<file path="src/rtl/chn_arb_pkg.sv">
// Purpose: shared types and constants for the channel/endpoint arbiter.
// Latency: n/a (package only).
// Backpressure: n/a.
// Contents: arbiter state encoding, a constant-evaluable clog2, default
// grant-timeout and hog-limit values.
package chn_arb_pkg;

  typedef enum logic [1:0] {
    ST_IDLE  = 2'd0,
    ST_GRANT = 2'd1,
    ST_BUSY  = 2'd2,
    ST_GAP   = 2'd3
  } arb_state_t;

  localparam int GNT_TO_DEF  = 16;
  localparam int HOG_MAX_DEF = 1024;

  // Ceiling log2; usable in parameter/localparam expressions.
  function automatic int clog2(input int val);
    int res;
    res = 0;
    while ((1 << res) < val) res++;
    return res;
  endfunction

endpackage

</file>
<file path="src/rtl/rr_pick.sv">
// Purpose: combinational round-robin picker over NCHN request bits.
// Latency: combinational, zero cycles.
// Backpressure: none; result is valid whenever any request bit is set.
// Ports: req - request vector; ptr - highest-priority index (< NCHN);
//        valid - any request; idx - first requester at or after ptr, wrapping.
module rr_pick #(
  parameter int NCHN = 2,
  parameter int CW   = 3
) (
  input  logic [NCHN-1:0] req,
  input  logic [CW-1:0]   ptr,
  output logic            valid,
  output logic [CW-1:0]   idx
);

  // The upper copy of req supplies the wrapped-around candidates, so one
  // linear scan from ptr upwards covers every index exactly once.
  logic [2*NCHN-1:0] dbl;
  assign dbl = {req, req};

  always_comb begin
    valid = |req;
    idx   = '0;
    // Scan downwards so the last hit (lowest position >= ptr) wins.
    for (int k = 2*NCHN-1; k >= 0; k--) begin
      if (dbl[k] && (k >= int'(ptr))) idx = CW'(k % NCHN);
    end
  end

endmodule

</file>
<file path="src/rtl/chn_ep_arb.sv">
// Purpose: round-robin owner of the endpoint TRN tx port shared by NCHN channels.
// Latency: request to turn grant is 1 cycle; one enforced idle (GAP) cycle between owners.
// Backpressure: a grant is held while the owner drives; unused grants are revoked after GNT_TO cycles.
// Ports: clk/rst (sync, active-high); chn_reqep/chn_drvn per-channel request and
//        driving flags; chn_trn one-hot turn grant; arb_owner last granted index;
//        arb_busy grant outstanding; err_hog/err_drv sticky protocol flags.
module chn_ep_arb
  import chn_arb_pkg::*;
#(
  parameter int NCHN    = 2,
  parameter int GNT_TO  = GNT_TO_DEF,
  parameter int HOG_MAX = HOG_MAX_DEF,
  parameter int CW      = 3
) (
  input  logic            clk,
  input  logic            rst,
  input  logic [NCHN-1:0] chn_reqep,
  input  logic [NCHN-1:0] chn_drvn,
  output logic [NCHN-1:0] chn_trn,
  output logic [CW-1:0]   arb_owner,
  output logic            arb_busy,
  output logic            err_hog,
  output logic            err_drv
);

  localparam int WW = clog2(GNT_TO) + 1;
  localparam int HW = clog2(HOG_MAX) + 1;

  arb_state_t    state;
  logic [CW-1:0] rr_ptr;
  logic [WW-1:0] wait_cnt;
  logic [HW-1:0] hog_cnt;

  logic          pick_vld;
  logic [CW-1:0] pick_idx;

  rr_pick #(
    .NCHN (NCHN),
    .CW   (CW)
  ) u_rr_pick (
    .req   (chn_reqep),
    .ptr   (rr_ptr),
    .valid (pick_vld),
    .idx   (pick_idx)
  );

  // In GRANT/BUSY chn_trn is exactly the owner's one-hot, so masking with it
  // selects the owner's request/drive bits without a variable-width index.
  logic own_drv;
  logic own_req;
  assign own_drv = |(chn_drvn & chn_trn);
  assign own_req = |(chn_reqep & chn_trn);

  // chn_trn is zero in IDLE/GAP, so "drvn outside chn_trn" covers both a
  // non-owner driving and anyone driving while no grant is outstanding.
  logic drv_multi;
  logic drv_bad;
  assign drv_multi = |(chn_drvn & (chn_drvn - NCHN'(1)));
  assign drv_bad   = drv_multi || (|(chn_drvn & ~chn_trn));

  logic [CW-1:0] next_ptr;
  assign next_ptr = (arb_owner == CW'(NCHN-1)) ? '0 : arb_owner + 1'b1;

  always_ff @(posedge clk) begin
    if (rst) begin
      state     <= ST_IDLE;
      rr_ptr    <= '0;
      wait_cnt  <= '0;
      hog_cnt   <= '0;
      chn_trn   <= '0;
      arb_owner <= '0;
      arb_busy  <= 1'b0;
      err_hog   <= 1'b0;
      err_drv   <= 1'b0;
    end else begin
      if (drv_bad) err_drv <= 1'b1;

      case (state)
        ST_IDLE: begin
          if (pick_vld) begin
            chn_trn   <= NCHN'(1) << pick_idx;
            arb_owner <= pick_idx;
            arb_busy  <= 1'b1;
            wait_cnt  <= '0;
            state     <= ST_GRANT;
          end
        end

        ST_GRANT: begin
          if (own_drv) begin
            hog_cnt <= '0;
            state   <= ST_BUSY;
          end else if (!own_req || (wait_cnt == WW'(GNT_TO-1))) begin
            // Release or revoke: the next search starts after this owner.
            chn_trn  <= '0;
            arb_busy <= 1'b0;
            rr_ptr   <= next_ptr;
            state    <= ST_GAP;
          end else begin
            wait_cnt <= wait_cnt + 1'b1;
          end
        end

        ST_BUSY: begin
          if (!own_drv) begin
            chn_trn  <= '0;
            arb_busy <= 1'b0;
            rr_ptr   <= next_ptr;
            state    <= ST_GAP;
          end else if (hog_cnt != HW'(HOG_MAX)) begin
            hog_cnt <= hog_cnt + 1'b1;
            if (hog_cnt == HW'(HOG_MAX-1)) err_hog <= 1'b1;
          end
        end

        ST_GAP: begin
          // Guaranteed turnaround cycle on TRN tx.
          state <= ST_IDLE;
        end

        default: state <= ST_IDLE;
      endcase
    end
  end

endmodule

</file>
<file path="config.mk">
export PLATFORM = ihp-sg13g2
export DESIGN_NAME = chn_ep_arb
export DESIGN_NICKNAME = d
export VERILOG_FILES = /design/src/rtl/chn_arb_pkg.sv /design/src/rtl/rr_pick.sv /design/src/rtl/chn_ep_arb.sv
export SDC_FILE = /design/constraint.sdc
export NUM_CORES = 1
export LEC_CHECK = 0
export BUFFER_PORTS_ARGS = -buffer_cell sg13g2_buf_2
export CAP_MARGIN = 5
export CORE_MARGIN = 35
export CORE_UTILIZATION = 60
export DETAILED_ROUTE_END_ITERATION = 16
export PLACE_DENSITY = 0.9
export RECOVER_POWER = 100
export SYNTH_ARGS = -nofsm -noshare
export SYNTH_HDL_FRONTEND = slang
export SYNTH_HIERARCHICAL = 1
export SYNTH_SLANG_ARGS = --single-unit
</file>
<file path="constraint.sdc">
create_clock -name clk -period 1.4 [get_ports clk]
set_clock_uncertainty 0.05 [all_clocks]
set_input_delay 0 -clock clk [delete_from_list [all_inputs] [get_ports clk]]
set_output_delay 0 -clock clk [all_outputs]
set_load 0.01 [all_outputs]
</file>
# --- After elaboration in Yosys (flattened, before gate mapping) ---
# Index checks and enable logic that the tools add are counted.
word_totals:
  regBits: 29
  inputBits: 6
classes:
  add_sub_neg: 4
  order_cmp: 4
  n_eq_ne: 16
  shift: 1
  muxes: 32
  bitwise_logic: 5
  n_reduce_logical: 23
ops:
  columns: ["op", "n"]
  rows:
  - ["$mux 11", 3]
  - ["$pmux 11 s2", 1]
  - ["$mux 2", 8]
  - ["$ne 2x2->1 const B", 8]
  - ["$reduce_and 4->1", 4]
  - ["$mux 5", 3]
  - ["$mux 3", 4]
  - ["$add 11x1->11 const B", 1]
  - ["$eq 11x10->1 const B", 1]
  - ["$ne 11x11->1 const B", 1]
  - ["$pmux 5 s2", 1]
  - ["$reduce_or 2->1", 5]
  - ["$and 2x2->2", 4]
  - ["$mux 1", 8]
  - ["$pmux 2 s4", 1]
  - ["$ge 1x3->1 const A", 2]
  - ["$ge 2x3->1 const A", 2]
  - ["$pmux 2 s3", 1]
  - ["$pmux 3 s2", 1]
  - ["$add 5x1->5 const B", 1]
  - ["$eq 5x4->1 const B", 1]
  - ["$reduce_and 5->1", 1]
  - ["$eq 2x2->1 const B", 2]
  - ["$logic_and 1x1->1", 4]
  - ["other kinds (15)", 17]

# --- Depth between registers and ports, before layout ---
# Gate-level depths: netlist of run 1.
logic_depth:
  depth_word: 9
  mapped_depth: 7
  ltp_nobuf: 6

# --- Cells and area by module ---
# The synthesis of run 1 kept the hierarchy.
by_module_without_submodules:
  columns: ["mod", "n_inst", "cells_per_inst", "area_each_um2"]
  rows:
  - ["chn_ep_arb", 1, 187, 2952.0]
  - ["rr_pick", 1, 7, 59.9]

# --- Worst setup path before layout of run 1 ---
# No wires, ideal clock.
synth_timing:
  kind: "register to register"
  from: "register state[1]"
  to: "register wait_cnt[3]"
  arrival_ps: 977
  required_ps: 1228
  slack_ps: 251
  path_stages_with_launch: 7
  path_buffers: 1
  synth_period_minus_slack_ps: 1149
  cell_sequence: "dfrbpq_1 > buf_16 > nand2b_2 > a221oi_1 > nand4_1 > xor2_1 > nor2_1"
synth_between:
  elab_chain_cells: 3
synth_rtl:
  columns: ["item", "line", "rtl"]
  rows:
  - ["start, declared", "chn_ep_arb.sv:29", "arb_state_t state;"]
  - ["start signal, assigned", "chn_ep_arb.sv:66", "state <= ST_IDLE;"]
  - ["start signal, assigned", "chn_ep_arb.sv:85", "state <= ST_GRANT;"]
  - ["start signal, assigned", "chn_ep_arb.sv:92", "state <= ST_BUSY;"]
  - ["$eq 2x1->1 / $logic_not 2->1 (equally long branches)", "chn_ep_arb.sv:78", "case (state)"]
  - ["$ne 2x2->1 (no source line) / $reduce_bool 2->1 (equally long branches)", null, null]
  - ["$reduce_and 4->1 (no source line)", null, null]
  - ["end signal, assigned", "chn_ep_arb.sv:100", "wait_cnt <= wait_cnt + 1'b1;"]
  - ["end, declared", "chn_ep_arb.sv:31", "logic [WW-1:0] wait_cnt;"]
# Several ways; a longest one is shown, not always the timed one.
# A chain may end at the register's enable or synchronous reset.

# --- Final worst setup path of run 1 ---
layout_timing:
  from: "register hog_cnt[2]"
  to: "register hog_cnt[9]"
layout_between:
  elab_chain_cells: 4
layout_rtl:
  columns: ["item", "line", "rtl"]
  rows:
  - ["start, declared", "chn_ep_arb.sv:32", "logic [HW-1:0] hog_cnt;"]
  - ["start signal, assigned", "chn_ep_arb.sv:111", "hog_cnt <= hog_cnt + 1'b1;"]
  - ["$add 11x1->11", "chn_ep_arb.sv:111", null]
  - ["$mux 11", "chn_ep_arb.sv:110", "end else if (hog_cnt != HW'(HOG_MAX)) begin"]
  - ["$mux 11", "chn_ep_arb.sv:105", "if (!own_drv) begin"]
  - ["$pmux 11 s2", "chn_ep_arb.sv:78", null]
# Several ways; a longest one is shown, not always the timed one. The select of a mux whose other input is x is not followed.

==> results, run 1 <==
- The run finished with clean final reports.
- Total power for the finished layout comes to approximately 1700 uW.
- The number of top-level pins is 14.
- The type of destination of the critical path is a flip-flop.
- The x dimension of the die is roughly 140 um.
- The via count of the first global-routing pass is 1377.
- The global-route wire length before repair is slightly above 8000 um.
- The core region is ~0.0045 mm2.
- The critical path goes through nand4_1 > nor4_1 > and4_1 > a21o_1 > a21o_1.
- The number of tapcells is 0.
- In the final design database the tool counted approximately 250 nets.
- The insertion delay to the later sink of the worst-skew pair is 0.19 ns.
- The Yosys step of the flow raised 4 warnings.
- Summing over every cut layer, the via total after detailed routing is 1475.
- The average detailed-routed wire length per instance is 20.9 um.
- The pin count of the biggest net entering global routing is 9.
- Summing all multi-input logic gate instances after layout gives 0.00136 mm2.
- For this design, the sink count on the clock tree is 28.
- After clock tree synthesis, the clock-pin slew on the worst setup and hold paths is 0.05 ns.
- The gate count after technology mapping is roughly 190.
- The final count of hold timing violations is 0.
- The count of H-tree levels built during CTS is 2.
- In this run the mean area of a mapped cell was approximately 15 um2.
- Detailed placement ended at an HPWL of ~4000 um.
- IR analysis of the VDD net gives a maximum drop of between 0.008 and 0.009 V.
- In the final layout, the share of cells above drive strength 1 is approximately 5.5%.
- In this design, the stage delay of the slowest critical-path cell is between 0.2 and 0.3 ns.
- The maximum clock frequency is 757 MHz.
- The filler cells instantiated in the layout total 209.
- In this run the tool buffered the top-level ports with 13 buffer cells.
- The switching portion of total power is between 10% and 20%.
- Cell internal power was estimated by the tool at between 1000 and 1500 uW.
- The number of maximum-capacitance violations is 0.
- For this run, the share of the core covered by cells in the final layout is between 70% and 80%.
- The worst hold path belongs to the class primary input to flip-flop.
- The slew of the pin with the lowest slew margin is just under 0.3 ns.
- Summed over all nets, the switching power comes to around 300 uW.
- For this run, design rule violations remaining after detail routing come to 0.
- The worst setup path is of the flip-flop to flip-flop kind.
- The total of endpoints with negative setup slack in the final report is 0.
- The worst hold margin is approximately 0.03 ns.
- The most common cell type on the critical path is sg13g2_a21o_1.
- The buffers plus inverters on the worst setup path is 0.
- The tree is rooted in a sg13g2_buf_4.
- For this block, the initial DRC count from the detailed router was 97.
- The worst path uses roughly 94% of the clock period.
- The global-route usage over all layers is 3.51%.
- In this run the remaining antenna-violating nets after routing total 0.
- Counting the buffers created by CTS gives 5.
- The maximum fanout along the worst path is 8.
- The total overflow reported by the global router is 0.
- TritonCTS built the clock tree.
- The synthesized cell area is 0.00291 mm2.
- In the final timing run, aggregate negative setup slack is 0 ns.
- The area overhead of the layout relative to synthesis is 13.0%.
- The max-slew violation count is 0.
- The standard cell with the maximum stage delay on the critical path is sg13g2_nand4_1.
- Setup repair after global routing left no endpoint under its margin.
- The kind of cell adding the most delay to the critical path is simple AND/OR/NAND/NOR gates.
- The die covers 0.0195 mm2.
- After clock tree synthesis, the setup repair step added 0 buffers.
- The initial antenna violation count is 0.
- The clock period could shrink to 1.32 ns.
- The routability congestion estimate is between 0.4 and 0.5.
- Of the total power, the clock network draws about 18%.
- The fraction of power consumed by sequential logic is 69.8%.
- The flip-flop and latch area is between 0.001 and 0.0015 mm2.
- The data required time at the worst endpoint is roughly 1.4 ns.
- The launching element type of the critical path is a flip-flop.
- The deepest clock path buffer count is 2.
- The power share of the combinational group is approximately an eighth.
- The max-fanout violation count is 0.
- The number of core rows is 17.
- The repair_antennas step left the layout with diodes totalling 0.
- In this run, post-CTS repair resized a total of 0 instances.
- The number of vias per cell after detailed routing is 6.20.
- The vertical die dimension is 140 um.
- The data arrival at the endpoint of the critical path is about 1.4 ns.
- The initial cell density of the core is between 60% and 70%.
- For this block, the routed nets add up to between 4000 and 5000 um of wire.
- The number of iterations in the first detailed-routing pass is 4.
- The cell area power density is ~500 mW/mm2.
- The worst slew margin relative to its limit is between 80% and 90%.
- The leakage power figure is just under 0.09 uW.
[final cells by class]
class	count	share of cell area (%)
flip-flops and latches	28	41.7
multi-input cells	139	41.5
tie cells	30	6.62
repair buffers	27	6.51
clock buffers	5	2.21
inverters	9	1.49
[registers in the layout, indices dropped and copies added, names as in the netlist, 2 cells and up]
register   flops
state          2
chn_trn        2
wait_cnt       5
rr_ptr         2
hog_cnt       11
arb_owner      3
[through the flow]
step / instances / setup slack, ns / instance area [um2]
floorplan: 216 / 0.251 / 3120
global placement: 232 / 0.172 / 3220
detailed placement: 232 / 0.101 / 3220
CTS: 238 / 0.0791 / 3300
global route: 238 / 0.00333 / 3290
finish: 238 / 0.0798 / 3290
[layout by cell type (no fill, tap or decap)]
| cell | count |
|---|---|
| sg13g2_nand3b_1 | 1 |
| sg13g2_a21o_1 | 5 |
| sg13g2_a22oi_1 | 1 |
| sg13g2_o21ai_1 | 14 |
| sg13g2_nand2b_2 | 1 |
| sg13g2_nor3_2 | 1 |
| sg13g2_nor2_1 | 18 |
| sg13g2_inv_1 | 9 |
| sg13g2_xnor2_1 | 1 |
| sg13g2_xor2_1 | 4 |
| sg13g2_dfrbpq_1 | 28 |
| sg13g2_a221oi_1 | 2 |
| sg13g2_a21oi_2 | 1 |
| sg13g2_and2_1 | 10 |
| sg13g2_and3_1 | 1 |
| sg13g2_nor3_1 | 4 |
| sg13g2_nand3_1 | 5 |
| sg13g2_nor4_1 | 5 |
| sg13g2_tiehi | 28 |
| sg13g2_nand2b_1 | 7 |
| sg13g2_buf_1 | 21 |
| sg13g2_a21oi_1 | 20 |
| sg13g2_nand2_1 | 12 |
| sg13g2_mux2_1 | 3 |
| sg13g2_nor2b_1 | 6 |
| sg13g2_buf_4 | 5 |
| sg13g2_nand4_1 | 6 |
| sg13g2_or2_1 | 5 |
| sg13g2_tielo | 2 |
| sg13g2_and4_1 | 3 |
| sg13g2_or3_1 | 3 |
| sg13g2_dlygate4sd3_1 | 1 |
| sg13g2_buf_2 | 5 |
[tightest hold or removal path, delay by kind of cell]
| family | cells | cell delay, ns |
|---|---|---|
| buf+inv | 2 | 0.15 |
| compound gates | 1 | 0.06 |
| simple gates | 1 | 0.03 |
[power groups by stage]
stage	Clock, uW	Combinational (uW)	Sequential [uW]
floorplan	0	169	1170
global placement	0	204	1170
detailed placement	0	209	1170
CTS	298	213	1160
global route	324	233	1160
finish	290	210	1160
[final timing paths]
path | start | endpoint | slack, ns | depth (start not counted)
max | hog_cnt[2] | hog_cnt[9] | 0.08 | 5
min | rst | hog_cnt[8] | 0.03 | 4
max reg2reg | hog_cnt[2] | hog_cnt[9] | 0.08 | 5
min reg2reg | err_hog | err_hog | 0.24 | 2
[routing by layer]
metal / global-route usage, % / up-vias / wire (um)
Metal1: - / 741 / -
Metal3: 5.36 / 66 / 2090
Metal5: 0 / - / 3
Metal2: 9.07 / 666 / 2600
Metal4: 0.0227 / 2 / 275
[timing repair]
action	4_1_cts	5_1_grt
hold endpoints to repair	1	0
hold buffers	1	0
setup endpoints to repair	0	1
No activity file was read; power rests on OpenSTA's default activity.
==> inputs of run 2 (changes only) <==
- CORE_UTILIZATION: 60 -> 51
- PLACE_DENSITY: 0.9 -> 0.8
==> run 2 against run 1 <==
  * Worst hold slack worse by 0.011 ns
  * Fmax increased by 3.8%
  * Sequential power is essentially flat
  * Largest cell class unchanged
  * Combinational power about the same
  * Total power decreased by 0.18%
  * Die area is 8.6% higher
  * Final cell count is 0.42% higher
  * Global-route usage shrank 0.35 points
==> results, run 2 (synthesis gave the netlist of run 1 again) <==
- The cell area power density is 502 mW/mm2 (was 503 mW/mm2).
- The highest ir drop seen on vdd came to 0.00515 V (was 0.00834 V).
- The clock-pin slew reported for the worst setup and hold paths after clock tree synthesis is 0.05 ns (about the same).
- The total overflow reported by the global router is 0 (unchanged).
- The class of the tightest hold or removal check is primary input to flip-flop (unchanged).
- The clock tree from TritonCTS was built (unchanged).
- The total of endpoints with negative setup slack in the final report is 0 (unchanged).
- The leakage power figure is 0.139 uW (was 0.0875 uW).
- The number of vias per cell after detailed routing came to 5.62 (was 6.20).
- The global-route wire length before repair is 7830 um (was 8090 um).
- The share of layout cells above drive strength 1 is 5.02% (was 5.46%).
- The worst slew margin relative to its limit was 83.6% (was 88.4%).
- The total DRC errors in the routed layout came to 0 (unchanged).
- The cell chosen for the clock root is sg13g2_buf_4 (unchanged).
- The number of buffers inserted by port buffering is 13 (unchanged).
- Commonest non-fill, non-tap cells in the layout: sg13g2_dfrbpq_1, sg13g2_tiehi, sg13g2_buf_1 (unchanged).
- The total power of the final layout was 1650 uW (was 1660 uW).
- The post-route fraction of the period consumed by the critical path is 90.9% (was 94.3%).
- The standard cell with the maximum stage delay on the critical path is sg13g2_dfrbpq_1 (was sg13g2_nand4_1).
- The global-route usage over all layers is 3.17% (was 3.51%).
- The kind of critical path is flip-flop to flip-flop (unchanged).
- Largest registers: hog_cnt x11, wait_cnt x5, arb_owner x3 (unchanged).
- The slew of the pin with the lowest slew margin came to 0.410 ns (was 0.290 ns).
- The data required time at the worst endpoint is 1.43 ns (about the same).
- The setup TNS is 0 ns (unchanged).
- Result of the run: completed (unchanged).
- The insertion delay to the later sink of the worst-skew pair was 0.19 ns (about the same).
- The final count of hold timing violations is 0 (unchanged).
- The register name with the most flops is hog_cnt (unchanged).
- Ordered list of cells on the worst path: nand4_1 > nor4_1 > and4_1 > a21o_1 > a21o_1 (unchanged).
- The number of iterations in the first detailed-routing pass is 4 (unchanged).
- The antenna diode count is 0 (unchanged).
- The wire length on Metal2 is 2570 um (was 2600 um).
- The number of core rows is 19 (was 17).
- The pin count of the biggest net entering global routing was 9 (unchanged).
- The sum of net half-perimeters after detailed placement is 3760 um (was 3990 um).
- The number of top-level pins is 14 (unchanged).
- The total number of clock tree sinks is 28 (unchanged).
- The max-slew violation count is 0 (unchanged).
- The area inside the core boundary was 0.00541 mm2 (was 0.00447 mm2).
- The DRC violation total after the first TritonRoute iteration was 50 (was 97).
- The launching element type of the critical path is a flip-flop (unchanged).
- The maximum fanout along the worst path is 8 (unchanged).
- The clock period minus worst slack is 1.27 ns (was 1.32 ns).
- The total detailed-routing wirelength is 4690 um (was 4970 um).
- The x dimension of the die is 146 um (was 140 um).
- The TritonCTS buffer count came to 5 (unchanged).
- The die footprint was 0.0212 mm2 (was 0.0195 mm2).
- The post-CTS setup-driven buffer insertion count is 0 (unchanged).
- The data arrival at the endpoint of the critical path is 1.30 ns (was 1.35 ns).
- The routability congestion estimate is 0.478 (was 0.490).
- The maximum clock frequency came to 786 MHz (was 757 MHz).
- The initial antenna violation count was 0 (unchanged).
- The deepest clock path buffer count is 2 (unchanged).
- Unrepaired setup endpoints after global routing: false (unchanged).
- The vertical die dimension is 146 um (was 140 um).
- The routed length on Metal3 is 1980 um (was 2090 um).
- The average detailed-routed wire length per instance was 19.6 um (was 20.9 um).
- The number of flip-flops under the largest register name is 11 (unchanged).
- The total via count in the routed design is 1343 (was 1475).
- The post-layout net count came to 247 (was 246).
- The initial cell density of the core is 53.8% (was 65.1%).
- The number of tapcells is 0 (unchanged).
- The number of nets still failing antenna checks after routing is 0 (unchanged).
- The sum of Metal4 wire segment lengths after detailed routing was 133 um (was 275 um).
- The via count of the first global-routing pass is 1364 (was 1377).
- The area overhead of the layout relative to synthesis is 13.1% (was 13.0%).
- The max-fanout violation count came to 0 (unchanged).
- The most common cell type on the critical path is sg13g2_a21o_1 (unchanged).
- The critical path's largest stage delay is 0.27 ns (was 0.28 ns).
- The number of maximum-capacitance violations is 0 (unchanged).
- The count of H-tree levels built during CTS is 2 (unchanged).
- The post-cts resize count came to 0 (unchanged).
- The type of destination of the critical path was a flip-flop (unchanged).
run 2: changes by cell type in the layout (fill, tap and decap cells not counted):
| cell | previous run | this run |
|---|---|---|
| sg13g2_buf_2 | 5 | 4 |
| sg13g2_buf_1 | 21 | 23 |
run 2: worst paths after layout:
path,startpoint,end,slack (ns),cells past startpoint
setup / recovery,hog_cnt[2],hog_cnt[9],0.13,5
hold / removal,chn_drvn[1],err_drv,0.02,3
setup reg to reg,hog_cnt[2],hog_cnt[9],0.13,5
hold reg to reg,err_hog,err_hog,0.24,2
run 2: what timing repair did:
action,in CTS,in global routing
hold buffers,1,0
hold endpoints to repair,3,0
setup endpoints to repair,0,0
run 2: area by class of cell:
cell class,instances,area (um2)
Fill cell,312,2120
Sequential cell,28,1370
Multi-Input combinational cell,139,1360
Timing Repair Buffer,28,220
Tie cell,30,218
Clock buffer,5,72.6
Inverter,9,49.0
run 2: worst max-delay path: cells and delay by family (launching register included):
family / cells / cell delay, ns
compound gates: 2 / 0.13
flops: 1 / 0.27
simple gates: 3 / 0.71
run 2: layer usage:
layer	share of wire, %	GRT usage (%)
Metal5	0	0
Metal4	2.8	0
Metal3	42	4.76
Metal2	55	8.26
run 2: report_power, final:
part           switching [uW]  internal [uW]
clock                     157            132
sequential               22.6           1130
combinational             114           92.0
total                     294           1360
run 2: metrics by stage:
stage	cells	hold slack, ns	setup WS (ns)	area (um2)	utilization, %
floorplan	216	0.116	0.251	3120	-
global placement	233	0.127	0.141	3220	59.5
detailed placement	233	0.132	0.165	3220	59.5
CTS	239	0.0182	0.140	3310	61.2
global route	239	0.0219	0.0392	3290	60.9
finish	239	0.0186	0.128	3290	60.9
==> inputs of run 3 (changes only) <==
- ABC_AREA: not set -> 1
==> run 3 against run 2 <==
  * Count of clock-buffer cells in the layout did not move
  * Register-to-register slack improved by 0.02 ns
  * Die area down 1.3%
  * Global-route usage hardly changed
  * Routed wire length rose by 2.0%
  * Combinational power rose to 2.7 times the previous value
  * Core utilization is 0.27 points lower
  * First-iteration DRC count up 70%
  * Clock power grew 1%
  * Highest routed layer unchanged
==> results, run 3 <==
- The maximum fanout along the worst path is 7 (was 8).
- The cell chosen for the clock root is sg13g2_buf_4 (unchanged).
- The number of iterations in the first detailed-routing pass is 4 (unchanged).
- The global-route usage over all layers is 3.19% (was 3.17%).
- Commonest non-fill, non-tap cells in the layout: sg13g2_nand2_1, sg13g2_dfrbpq_1, sg13g2_tiehi (was sg13g2_dfrbpq_1, sg13g2_tiehi, sg13g2_buf_1).
- The launch point of the worst hold path is rst (was chn_drvn[1]).
- The launching element type of the critical path was a flip-flop (unchanged).
- The most common cell after layout, fill and taps aside is sg13g2_nand2_1.
- The deepest clock path buffer count is 2 (unchanged).
- The area overhead of the layout relative to synthesis is 14.0% (was 13.1%).
- The total detailed-routing wirelength is 4780 um (was 4690 um).
- The leakage power figure came to 0.142 uW (was 0.139 uW).
- The routability congestion estimate is 0.469 (was 0.478).
- The total of endpoints with negative setup slack in the final report is 0 (unchanged).
- The mean area per synthesized cell is 14.4 um2 (was 15.5 um2).
- The count of H-tree levels built during CTS is 2 (unchanged).
- The total instance count after detailed placement came to 240 (was 233).
- The synthesized cell area was 0.00284 mm2 (was 0.00291 mm2).
- The total via count in the routed design is 1308 (was 1343).
- The DRC violation total after the first TritonRoute iteration came to 85 (was 50).
- The clock-pin slew reported for the worst setup and hold paths after clock tree synthesis is 0.05 ns (about the same).
- The highest ir drop seen on vdd came to 0.00657 V (was 0.00515 V).
- The post-layout net count is 256 (was 247).
- The kind of critical path is flip-flop to flip-flop (unchanged).
- The initial cell density of the core is 53.2% (was 53.8%).
- The total number of clock tree sinks was 28 (unchanged).
- Result of the run: completed (unchanged).
- The maximum clock frequency is 799 MHz (was 786 MHz).
- The worst setup slack for register-to-register paths is 0.15 ns (was 0.13 ns).
- The number of nets still failing antenna checks after routing came to 0 (unchanged).
- The register name with the most flops is hog_cnt (unchanged).
- The post-route fraction of the period consumed by the critical path is 89.4% (was 90.9%).
- The slew of the pin with the lowest slew margin is 0.208 ns (was 0.410 ns).
- The total DRC errors in the routed layout is 0 (unchanged).
- The number of maximum-capacitance violations came to 0 (unchanged).
- The number of top-level pins was 14 (unchanged).
- The total overflow reported by the global router was 0 (unchanged).
- The TritonCTS buffer count was 5 (unchanged).
- The clock tree from TritonCTS was built (unchanged).
- The cell area power density is 676 mW/mm2 (was 502 mW/mm2).
- The number of tapcells is 0 (unchanged).
- The depth of the worst hold-timing path is 4 (was 3).
- The data required time at the worst endpoint is 1.43 ns (about the same).
- The insertion delay to the later sink of the worst-skew pair is 0.20 ns (was 0.19 ns).
- The logic depth of the worst register-to-register path is 10 (was 5).
- The pin count of the biggest net entering global routing is 9 (unchanged).
- The max-slew violation count is 0 (unchanged).
- The slack of the critical path is 0.148 ns (was 0.128 ns).
- The number of vias per cell after detailed routing is 5.27 (was 5.62).
- The die footprint is 0.0209 mm2 (was 0.0212 mm2).
- Unrepaired setup endpoints after global routing: false (unchanged).
- The final design utilization is 60.6% (was 60.9%).
- The average detailed-routed wire length per instance is 19.3 um (was 19.6 um).
- The number of flip-flops under the largest register name was 11 (unchanged).
- The destination of the worst register-to-register timing path was hog_cnt[3] (was hog_cnt[9]).
- The area inside the core boundary is 0.00534 mm2 (was 0.00541 mm2).
- The instance area at placement came to 0.00315 mm2 (was 0.00322 mm2).
- The final design instance area without fill is 0.00324 mm2 (was 0.00329 mm2).
- The area used by multi-input combinational logic is 0.00122 mm2 (was 0.00136 mm2).
- The number of buffers inserted by port buffering came to 13 (unchanged).
- The final-layout fill cell count is 300 (was 312).
- The via count of the first global-routing pass is 1312 (was 1364).
- The clock period minus worst slack is 1.25 ns (was 1.27 ns).
- The reg-to-reg critical path startpoint was hog_cnt[0] (was hog_cnt[2]).
- The data arrival at the endpoint of the critical path is 1.28 ns (was 1.30 ns).
- The number of core rows is 19 (unchanged).
- The endpoint with the worst hold slack was wait_cnt[4] (was err_drv).
- The vertical die dimension is 145 um (was 146 um).
- The max-fanout violation count was 0 (unchanged).
- The post-route non-filler standard cell count is 248 (was 239).
- The flip-flop and latch area was 0.00137 mm2 (unchanged).
- The type of destination of the critical path is a flip-flop (unchanged).
- The number of warnings issued by yosys is 4 (unchanged).
- The setup TNS was 0 ns (unchanged).
- The share of layout cells above drive strength 1 was 12.1% (was 5.02%).
- The global-route wire length before repair is 7960 um (was 7830 um).
- The gate count after technology mapping is 198 (was 188).
- The x dimension of the die is 145 um (was 146 um).
- The post-place setup slack came to 0.120 ns (was 0.165 ns).
- The final count of hold timing violations is 0 (unchanged).
- The sum of net half-perimeters after detailed placement is 3850 um (was 3760 um).
- The antenna diode count is 0 (unchanged).
- The worst slew margin relative to its limit came to 91.7% (was 83.6%).
- The initial antenna violation count came to 0 (unchanged).
- Largest registers: hog_cnt x11, wait_cnt x5, arb_owner x3 (unchanged).
- The class of the tightest hold or removal check is primary input to flip-flop (unchanged).
run 3: cell types whose count changed in the layout (fill, tap and decap cells not counted), moves of 9 or more:
cell / change
sg13g2_nand2_1: +17
sg13g2_inv_1: +16
sg13g2_and2_1: -9
sg13g2_buf_1: -10
run 3: worst max-delay path, cell delays in order, from the launching register on:
cell and delay [ns]:
sg13g2_dfrbpq_1 0.21, sg13g2_inv_1 0.06, sg13g2_nand2_1 0.07, sg13g2_nor3_1 0.11, sg13g2_nand3b_1 0.13, sg13g2_nand2_2 0.08, sg13g2_nand2_2 0.08, sg13g2_buf_1 0.14
sg13g2_o21ai_1 0.07, sg13g2_nand2_1 0.06, sg13g2_nor2_1 0.06
run 3: worst max-delay path by stage:
stage,start,depth (start not counted),slack (ns),to
2_1_floorplan,chn_trn[1],8,0.30,hog_cnt[5]
3_3_place_gp,chn_trn[1],9,0.18,hog_cnt[10]
3_5_place_dp,chn_trn[1],9,0.12,hog_cnt[10]
4_1_cts,chn_trn[0],5,0.08,err_drv
5_1_grt,hog_cnt[0],10,0.02,hog_cnt[3]
6_report,hog_cnt[0],10,0.15,hog_cnt[3]
run 3: repair_timing:
action | in CTS | in global routing
setup endpoints to repair | 0 | 7
resized for setup | 0 | 2
hold endpoints to repair | 1 | 0
hold buffers | 3 | 0
setup buffers | 0 | 1
run 3: cell type report:
type	instances	share of cell area (%)
Sequential cell	28	42.4
Multi-Input combinational cell	135	37.7
Tie cell	30	6.72
Timing Repair Buffer	22	5.88
Inverter	28	5.10
Clock buffer	5	2.24
run 3: where the power goes:
group	switching (uW)	total, uW	internal (uW)
Clock	161	293	132
Combinational	361	558	197
Sequential	71.6	1340	1270
run 3: per-layer routing:
layer	up-vias	share of wire [%]	wire length, um	track usage (%)
Metal3	8	36	1740	4.36
Metal1	736	-	-	-
Metal2	564	63	3000	8.90
Metal5	-	0	0	0
Metal4	0	0.92	44	0
run 3: per-stage QoR:
| stage | power (uW) | hold slack (ns) |
|---|---|---|
| final | 2190 | 0.0326 |
| after global routing | 2320 | 0.0364 |
| after CTS | 2220 | 0.0289 |
| after detailed placement | 1920 | 0.149 |
| after global placement | 1900 | 0.139 |
| after floorplan | 1750 | 0.00633 |
